File: config.mk
export PLATFORM = asap7
export DESIGN_NAME = phase_mem_arbiter
export DESIGN_NICKNAME = d
export VERILOG_FILES = /design/src/rtl/phase_mem_arbiter.sv
export SDC_FILE = /design/constraint.sdc
export NUM_CORES = 1
export LEC_CHECK = 0
export BUFFER_PORTS_ARGS = -buffer_cell BUFx2_ASAP7_75t_R
export CORE_MARGIN = 1
export CORE_UTILIZATION = 29
export CORNER = TC
export CTS_CLUSTER_DIAMETER = 50
export CTS_CLUSTER_SIZE = 16
export DETAILED_ROUTE_END_ITERATION = 12
export GPL_TIMING_DRIVEN = 0
export PLACE_DENSITY = 0.56
export SETUP_SLACK_MARGIN = 10.0
export SLEW_MARGIN = 20
export SYNTH_ARGS = -nofsm -noshare
export SYNTH_HDL_FRONTEND = slang
export SYNTH_SLANG_ARGS = --single-unit
export TNS_END_PERCENT = 1
File: constraint.sdc
# times in ps, capacitances in fF
create_clock -name CLOCK_50 -period 350 [get_ports CLOCK_50]
set_input_delay 17.5 -clock CLOCK_50 [delete_from_list [all_inputs] [get_ports CLOCK_50]]
set_output_delay 17.5 -clock CLOCK_50 [all_outputs]
set_load 2 [all_outputs]
File: src/rtl/phase_mem_arbiter.sv
`default_nettype none
// ============================================================================
// Module   : phase_mem_arbiter
// Brief    : Shared-SRAM slot arbiter. Each mem_phi edge opens one slot, and
//            the slot goes to the CPU or the video fetch engine by phase.
//            Optional overrun flag is enabled by defining ARB_OVERRUN_DET_EN.
// Revision : 1.0  initial release
// ============================================================================
module phase_mem_arbiter #(
  parameter int                 ADDR_W   = 16,
  parameter int                 DATA_W   = 8,
  parameter int                 RD_LAT   = 1,
  parameter logic [ADDR_W-1:0]  VID_BASE = 'h0400,
  parameter int                 VID_LEN  = 960
) (
  input  logic              CLOCK_50,
  input  logic              reset,
  input  logic              cpu_phi,
  input  logic              mem_phi,
  input  logic              vid_phi,
  input  logic              cpu_req,
  input  logic              cpu_we,
  input  logic [ADDR_W-1:0] cpu_addr,
  input  logic [DATA_W-1:0] cpu_wdata,
  output logic [DATA_W-1:0] cpu_rdata,
  output logic              cpu_ack,
  input  logic              vid_sof,
  output logic [DATA_W-1:0] vid_data,
  output logic              vid_valid,
  output logic              mem_req,
  output logic              mem_we,
  output logic [ADDR_W-1:0] mem_addr,
  output logic [DATA_W-1:0] mem_wdata,
`ifdef ARB_OVERRUN_DET_EN
  output logic              overrun,
`endif
  input  logic [DATA_W-1:0] mem_rdata
);

  localparam logic [ADDR_W-1:0] VID_LAST  = ADDR_W'(VID_BASE + VID_LEN - 1);
  localparam logic [1:0]        LAST_WAIT = 2'(RD_LAT - 1);

  typedef enum logic [1:0] {
    ST_IDLE   = 2'd0,
    ST_ACCESS = 2'd1,
    ST_WAIT   = 2'd2,
    ST_DONE   = 2'd3
  } state_t;

  state_t            state_q, state_d;
  logic              mem_phi_q;
  logic              pend_q, pend_d;
  logic              pend_cpu_q, pend_cpu_d;
  logic              own_cpu_q, own_cpu_d;
  logic              we_q, we_d;
  logic [1:0]        wait_cnt_q, wait_cnt_d;
  logic [ADDR_W-1:0] vid_ptr_q, vid_ptr_d;
  logic              mem_req_q, mem_req_d;
  logic              mem_we_q, mem_we_d;
  logic [ADDR_W-1:0] mem_addr_q, mem_addr_d;
  logic [DATA_W-1:0] mem_wdata_q, mem_wdata_d;
  logic              cpu_ack_q, cpu_ack_d;
  logic [DATA_W-1:0] cpu_rdata_q, cpu_rdata_d;
  logic              vid_valid_q, vid_valid_d;
  logic [DATA_W-1:0] vid_data_q, vid_data_d;

  logic              slot_start;
  logic              svc_start;
  logic              svc_cpu;
  logic [ADDR_W-1:0] vid_addr;

  assign slot_start = (mem_phi != mem_phi_q);

  always_comb begin
    state_d     = state_q;
    pend_d      = 1'b0;
    pend_cpu_d  = pend_cpu_q;
    own_cpu_d   = own_cpu_q;
    we_d        = we_q;
    wait_cnt_d  = wait_cnt_q;
    vid_ptr_d   = vid_ptr_q;
    mem_req_d   = 1'b0;
    mem_we_d    = 1'b0;
    mem_addr_d  = mem_addr_q;
    mem_wdata_d = mem_wdata_q;
    cpu_ack_d   = 1'b0;
    cpu_rdata_d = cpu_rdata_q;
    vid_valid_d = 1'b0;
    vid_data_d  = vid_data_q;
    svc_start   = 1'b0;
    svc_cpu     = 1'b0;
    vid_addr    = vid_sof ? VID_BASE : vid_ptr_q;

    if (vid_sof) begin
      vid_ptr_d = VID_BASE;
    end

    case (state_q)
      ST_IDLE: begin
        // An edge seen during DONE is serviced here with the owner it had then.
        svc_start = slot_start | pend_q;
        svc_cpu   = pend_q ? pend_cpu_q : cpu_phi;
        if (svc_start) begin
          if (svc_cpu) begin
            if (cpu_req) begin
              state_d     = ST_ACCESS;
              own_cpu_d   = 1'b1;
              we_d        = cpu_we;
              mem_req_d   = 1'b1;
              mem_we_d    = cpu_we;
              mem_addr_d  = cpu_addr;
              mem_wdata_d = cpu_wdata;
            end
          end else begin
            state_d    = ST_ACCESS;
            own_cpu_d  = 1'b0;
            we_d       = 1'b0;
            mem_req_d  = 1'b1;
            mem_addr_d = vid_addr;
            vid_ptr_d  = (vid_addr == VID_LAST) ? VID_BASE : vid_addr + ADDR_W'(1);
          end
        end
      end
      ST_ACCESS: begin
        state_d    = ST_WAIT;
        wait_cnt_d = 2'd0;
      end
      ST_WAIT: begin
        if (wait_cnt_q == LAST_WAIT) begin
          state_d = ST_DONE;
          if (own_cpu_q) begin
            cpu_ack_d = 1'b1;
            if (!we_q) begin
              cpu_rdata_d = mem_rdata;
            end
          end else begin
            vid_valid_d = 1'b1;
            vid_data_d  = mem_rdata;
          end
        end else begin
          wait_cnt_d = wait_cnt_q + 2'd1;
        end
      end
      ST_DONE: begin
        state_d    = ST_IDLE;
        pend_d     = slot_start;
        pend_cpu_d = cpu_phi;
      end
      default: begin
        state_d = ST_IDLE;
      end
    endcase
  end

  always_ff @(posedge CLOCK_50) begin
    if (reset) begin
      state_q     <= ST_IDLE;
      mem_phi_q   <= mem_phi;
      pend_q      <= 1'b0;
      pend_cpu_q  <= 1'b0;
      own_cpu_q   <= 1'b0;
      we_q        <= 1'b0;
      wait_cnt_q  <= 2'd0;
      vid_ptr_q   <= VID_BASE;
      mem_req_q   <= 1'b0;
      mem_we_q    <= 1'b0;
      mem_addr_q  <= '0;
      mem_wdata_q <= '0;
      cpu_ack_q   <= 1'b0;
      cpu_rdata_q <= '0;
      vid_valid_q <= 1'b0;
      vid_data_q  <= '0;
    end else begin
      state_q     <= state_d;
      mem_phi_q   <= mem_phi;
      pend_q      <= pend_d;
      pend_cpu_q  <= pend_cpu_d;
      own_cpu_q   <= own_cpu_d;
      we_q        <= we_d;
      wait_cnt_q  <= wait_cnt_d;
      vid_ptr_q   <= vid_ptr_d;
      mem_req_q   <= mem_req_d;
      mem_we_q    <= mem_we_d;
      mem_addr_q  <= mem_addr_d;
      mem_wdata_q <= mem_wdata_d;
      cpu_ack_q   <= cpu_ack_d;
      cpu_rdata_q <= cpu_rdata_d;
      vid_valid_q <= vid_valid_d;
      vid_data_q  <= vid_data_d;
    end
  end

  assign cpu_rdata = cpu_rdata_q;
  assign cpu_ack   = cpu_ack_q;
  assign vid_data  = vid_data_q;
  assign vid_valid = vid_valid_q;
  assign mem_req   = mem_req_q;
  assign mem_we    = mem_we_q;
  assign mem_addr  = mem_addr_q;
  assign mem_wdata = mem_wdata_q;

`ifdef ARB_OVERRUN_DET_EN
  logic overrun_q, overrun_d;

  // Sticky: a slot dropped while busy, or divider phases that disagree.
  always_comb begin
    overrun_d = overrun_q;
    if (slot_start && ((state_q == ST_ACCESS) || (state_q == ST_WAIT))) begin
      overrun_d = 1'b1;
    end
    if (slot_start && (vid_phi == cpu_phi)) begin
      overrun_d = 1'b1;
    end
  end

  always_ff @(posedge CLOCK_50) begin
    if (reset) begin
      overrun_q <= 1'b0;
    end else begin
      overrun_q <= overrun_d;
    end
  end

  assign overrun = overrun_q;
`else
  logic unused_vid_phi;
  assign unused_vid_phi = vid_phi;
`endif

endmodule
`default_nettype wire
==> flow_summary.json, run 1 <==
{
  "diodes": 0,
  "die_h_um": 15.11,
  "port_buffers": 81,
  "startpoint_type": "flop",
  "drt_iter0_drc": 116,
  "crit_path_cell_trace": "BUFx3, AND2x2, OAI21x1, AO21x1, BUFx3, OR5x1, OAI21x1",
  "overflow": 0,
  "finalSetupTns_ps": 0,
  "instances_no_fill": 628,
  "synthCells": 399,
  "synth.distinct_cells": 31,
  "synth-async-reset-ratio_pct": 0,
  "worstHoldStart": "cpu_addr[14]",
  "r2r_slack_ps": 53,
  "synth.net_count": 439,
  "clock_path_buffers": 2,
  "drtPass1Iterations": 4,
  "grt_pass1_wl_um": 1825,
  "drc_errors": 0,
  "wl_per_cell_um": 1.825,
  "yosysWarnings": 1,
  "worstMarginPinSlew_ps": 90.44,
  "place_ws_ps": 56.78,
  "insertion_delay_ps": 64,
  "dominantRegCellSynth": "DFFHQNx1",
  "period_share_pct": 84.72,
  "coreArea_sq_um": 169.4,
  "yosys-top-cells-count": "DFFHQNx1, INVx1, OA211x2",
  "holdPathEnd": "mem_addr[14]",
  "grt_max_degree": 14,
  "ff_latch_area_sq_um": 20.12,
  "slew_viol_final": 0,
  "finalClockSkew_ps": 3.958,
  "setup-violations-final": 0,
  "root_buffer": "BUFx4",
  "cts_sinks": 69,
  "critPathMaxStageDelay_ps": 53,
  "grtUsageTotal_pct": 6.151,
  "min_path_cells": 4,
  "num_vias": 4080,
  "synthTopCellsByArea": "DFFHQNx1, OA211x2, INVx1",
  "critPathArrivalTime_ps": 347,
  "dp.cells": 576,
  "crit_fanout": 10,
  "worst_slack_ps": 53.50,
  "rows": 48,
  "grt_pass1_vias": 3952,
  "nFillCells": 847,
  "synthToLayoutAreaGrowth_pct": 26.98,
  "slowest_stage": "DFFHQNx1",
  "hold_path.class": "primary input to flop",
  "routabilityCongestion": 0.5644,
  "regToRegStartpoint": "state_q[0]",
  "chipWidth_um": 15.11,
  "cts_tree": "built",
  "crit_path_start": "state_q[0]",
  "rsz0062_at_grt": "no",
  "r2r_cells": 7,
  "ys_ff_latch": 69,
  "finalHoldViolCount": 0,
  "totalWireLength_um": 1146,
  "slew_headroom_pct": 71.74,
  "htreeDepth": 3,
  "yosys.cell_count.top_type": "DFFHQNx1",
  "io_pins": 84,
  "yosysSeqAreaShare_pct": 40.34,
  "powerDensity_mw_per_mm2": 8994,
  "ant_nets": 0,
  "peakVddDrop_mv": 2.872,
  "multi_input_comb_area_sq_um": 24.95,
  "dp_hpwl_um": 852.3,
  "endpoint_kind": "flop",
  "required_ps": 400,
  "synth.top_cell.area_share_pct": 40.34,
  "synth_area_sq_um": 49.88,
  "fin_crit_ps": 296.5,
  "status": "finished, final reports clean",
  "drv_cap": 0,
  "nNetsFinal": 567,
  "timing.rr.end": "vid_ptr_q[13]",
  "drive_above_1_share_pct": 41.92,
  "numCtsBuffers": 9,
  "avgSynthCellArea_sq_um": 0.1250,
  "critical_path_class": "flop to flop",
  "post-synth-top-area-cell": "DFFHQNx1",
  "vias_per_cell": 6.497,
  "p_leak_uw": 0.05667,
  "dieArea_sq_um": 228.4,
  "fmax_mhz": 3373,
  "path_clk_slew_ps": 25,
  "postCtsSetupRepairBufs": 0,
  "start_util_pct": 29.45
}
[placed cells by master (no fill, tap or decap), types with 3 or more instances in the layout]
master and n:
AO22x1 16, NOR2x1 22, BUFx4 9, OR4x1 9, OR3x1 21, OR5x1 12
AO21x1 20, DFFHQNx1 69, NOR3x1 4, BUFx3 3, AND4x1 4, OA211x2 28
OAI21x1 12, OR2x2 14, NAND2x1 22, AND2x2 6, BUFx2 140, AND3x1 25
INVx1 64, OA21x2 9
[per-stage QoR]
step	utilization (%)	cell area, sq um	total power [uW]	hold WS [ps]
after detailed placement	34.59	58.58	390.7	25.84
after CTS	37.14	62.90	572.4	0.004774
after global placement	34.59	58.58	389.9	25.85
final	37.40	63.34	569.6	1.902
after global routing	37.40	63.34	587.6	0.05350
after floorplan	-	49.88	358.3	6.894
[worst max-delay path: cells and delay by family, from the launching register on]
family | cells | cell delay [ps]
AOI/OAI and AO/OA | 3 | 85
and+or+nand+nor | 2 | 81
buffers and inverters | 2 | 59
DFF | 1 | 53
[report_power, final]
part / switching (uW) / internal, uW / leakage (uW)
clock network: 96.7 / 85.9 / 0.00244
registers: 8.39 / 258 / 0.0152
logic: 63.9 / 57.1 / 0.0390
[metal layers]
metal | vias to the layer above | GRT usage (%) | wire length, um
M7 | - | 0 | 0
M2 | 2171 | 13.86 | 468
M6 | 0 | 0 | 0
M5 | 0 | 3.012 | 63
M4 | 74 | 1.611 | 77
M1 | 1629 | - | -
M3 | 206 | 11.62 | 536
[kinds of logic (layout without fill, tap and decap cells)]
group                  Yosys count  count (layout)  share of synthesized area, %
flip-flops                      69              69                         40.34
AO/OA/AOI/OAI                   93              93                         21.60
AND/OR/NAND/NOR                143             143                         27.13
XOR/XNOR                         4               4                         1.286
buffers and inverters           90             223                         9.646
[repair_timing]
action	in CTS	in global routing
setup endpoints to repair	0	0
hold buffers	30	6
resized for setup	0	0
hold endpoints to repair	28	6
[flip-flops by register name (all words and copies together), names as in the netlist]
signal,count
mem_addr,16
pend_q,1
vid_valid,1
cpu_rdata,8
pend_cpu_q,1
own_cpu_q,1
cpu_ack,1
wait_cnt_q,2
mem_req,1
mem_phi_q,1
mem_we,1
mem_wdata,8
we_q,1
vid_ptr_q,16
vid_data,8
state_q,2
[worst max-delay path by stage]
stage                         end  slack, ps  depth (start not counted)
finish              vid_ptr_q[13]         53                          7
global route         mem_addr[13]         46                          7
CTS                 vid_ptr_q[13]         57                          7
detailed placement  vid_ptr_q[15]         57                          7
global placement    vid_ptr_q[13]         59                          7
floorplan           vid_ptr_q[15]         74                          5
[cell type report]
type | instances | area share, %
plain buffers | 26 | 3.177
clock buffers | 11 | 2.256
clock inverters | 5 | 1.105
inverters | 64 | 4.420
multi-input cells | 240 | 39.39
flip-flops and latches | 69 | 31.77
well taps | 96 | 4.420
repair buffers | 117 | 13.47
(Power assumes the default switching activity.)
==> run 2, diff against run 1 <==
==> constraint.sdc (replaced) <==
# times in ps, capacitances in fF
create_clock -name CLOCK_50 -period 310 [get_ports CLOCK_50]
set_input_delay 15.5 -clock CLOCK_50 [delete_from_list [all_inputs] [get_ports CLOCK_50]]
set_output_delay 15.5 -clock CLOCK_50 [all_outputs]
set_load 2 [all_outputs]
==> flow_summary.json, run 2 (synthesized netlist as in run 1, its figures left out) <==
{
  "worst_slack_ps": 13.95,
  "num_vias": 4137,
  "cts_tree": "built",
  "crit_fanout": 10,
  "routabilityCongestion": 0.5644,
  "htreeDepth": 3,
  "routedLengthm2_um": 472,
  "p_int_uw": 453.8,
  "m4_usage_pct": 1.577,
  "nNetsFinal": 577,
  "combPwrFrac_pct": 21.5,
  "wl_m4_um": 75,
  "finalClockSkew_ps": 4.344,
  "finalHoldViolCount": 0,
  "drc_errors": 0,
  "dp_hpwl_um": 852.3,
  "fmax_mhz": 3378,
  "cts_sinks": 69,
  "vias_per_cell": 6.484,
  "ant_nets": 0,
  "numCtsBuffers": 9,
  "insertion_delay_ps": 64,
  "most-common-layout-cells": "BUFx2, DFFHQNx1, INVx1",
  "io_pins": 84,
  "drtPass1Iterations": 3,
  "final_common_cell": "BUFx2",
  "r2r_cells": 7,
  "dieArea_sq_um": 228.4,
  "drive_above_1_share_pct": 43.17,
  "slew_headroom_pct": 71.43,
  "finalPower_uw": 645.9,
  "port_buffers": 81,
  "coreArea_sq_um": 169.4,
  "use_m3_pct": 11.78,
  "diodes": 0,
  "wl_m3_um": 544,
  "timing.rr.end": "vid_ptr_q[13]",
  "period_share_pct": 95.50,
  "critical_path.endpoint": "vid_ptr_q[13]",
  "startpoint_type": "flop",
  "clock_path_buffers": 2,
  "clock_power_share_pct": 32.0,
  "fin_crit_ps": 296.0,
  "place_ws_ps": 16.78,
  "grtUsageTotal_pct": 6.206,
  "rsz0062_at_grt": "yes",
  "hold_path.class": "primary input to flop",
  "crit_path_start": "state_q[0]",
  "critical_path_class": "flop to flop",
  "worstMarginPinSlew_ps": 91.42,
  "totalWireLength_um": 1155,
  "root_buffer": "BUFx4",
  "p_switching_uw": 192.0,
  "endpoint_kind": "flop",
  "swShare_pct": 29.72,
  "wl_per_cell_um": 1.810,
  "grt_busiest_layer": "M2",
  "drt_iter0_drc": 145,
  "grt_pass1_wl_um": 1842,
  "start_util_pct": 29.45,
  "chipWidth_um": 15.11,
  "path_clk_slew_ps": 25,
  "peakVddDrop_mv": 3.241,
  "grt_pass1_vias": 4002,
  "regToRegStartpoint": "state_q[0]",
  "seq_power_share_pct": 46.5,
  "critPathArrivalTime_ps": 346,
  "required_ps": 360,
  "overflow": 0,
  "drv_cap": 0,
  "grt_max_degree": 14,
  "postCtsSetupRepairBufs": 0,
  "synthToLayoutAreaGrowth_pct": 28.56,
  "slew_viol_final": 0,
  "finalSetupTns_ps": 0,
  "powerDensity_mw_per_mm2": 10070,
  "die_h_um": 15.11,
  "r2r_slack_ps": 14,
  "p_leak_uw": 0.05747,
  "status": "finished, final reports clean",
  "rows": 48,
  "use_m2_pct": 13.89,
  "setup-violations-final": 0
}
==> run 2: changes by cell type in the layout (fill, tap and decap cells not counted) <==
| cell | previous run | this run |
|---|---|---|
| NAND2x1 | 22 | 21 |
| BUFx2 | 140 | 150 |
| NAND2x2 | 0 | 1 |
==> run 2: final cells by class <==
cell class	count	area (sq um)
Buffer	26	2.012
Fill cell	837	105.2
Clock buffer	11	1.429
Sequential cell	69	20.12
Timing Repair Buffer	127	9.258
Tap cell	96	2.799
Inverter	64	2.799
Multi-Input combinational cell	240	25.00
Clock inverter	5	0.6998
==> run 2: critical path, stage by stage (launching register included) <==
cell	delay, ps
DFFHQNx1	53
BUFx3	27
AND2x2	31
OAI21x1	36
AO21x1	39
BUFx3	32
OR5x1	50
OAI21x1	10
==> run 2: repair_timing <==
item,CTS,global route
setup endpoints to repair,0,13
resized for setup,0,1
endpoints found under the hold margin,36,7
hold buffers,39,7
==> run 2: per-stage QoR <==
step           util (%)  area, sq um  hold WS, ps  cells
5_1_grt           37.86        64.12        1.230    638
3_3_place_gp      34.59        58.58        23.85    576
2_1_floorplan         -        49.88        4.894    399
4_1_cts           37.53        63.55       0.4918    631
3_5_place_dp      34.59        58.58        23.84    576
6_report          37.86        64.12        3.170    638
==> run 2: worst min path at each step <==
stage | start | depth (start not counted) | slack (ps) | to
6_report | cpu_addr[4] | 5 | 3 | mem_addr[4]
4_1_cts | cpu_wdata[3] | 3 | 0.5 | mem_wdata[3]
3_5_place_dp | mem_phi | 1 | 24 | mem_phi_q
5_1_grt | cpu_addr[4] | 5 | 1 | mem_addr[4]
3_3_place_gp | mem_phi | 1 | 24 | mem_phi_q
2_1_floorplan | mem_phi | 0 | 5 | mem_phi_q
==> run 2: power groups by stage <==
stage / Combinational, uW / Sequential, uW / Clock, uW
final: 139 / 300 / 207
after global routing: 146 / 301 / 219
after CTS: 138 / 300 / 210
after detailed placement: 129 / 312 / 0
after global placement: 128 / 312 / 0
after floorplan: 93.6 / 311 / 0
==> run 2: per-layer routing <==
layer,share of wire (%),up-vias
M7,0,-
M6,0,0
M5,5.4,0
M4,6.5,76
M3,47,207
M2,41,2205
M1,-,1649
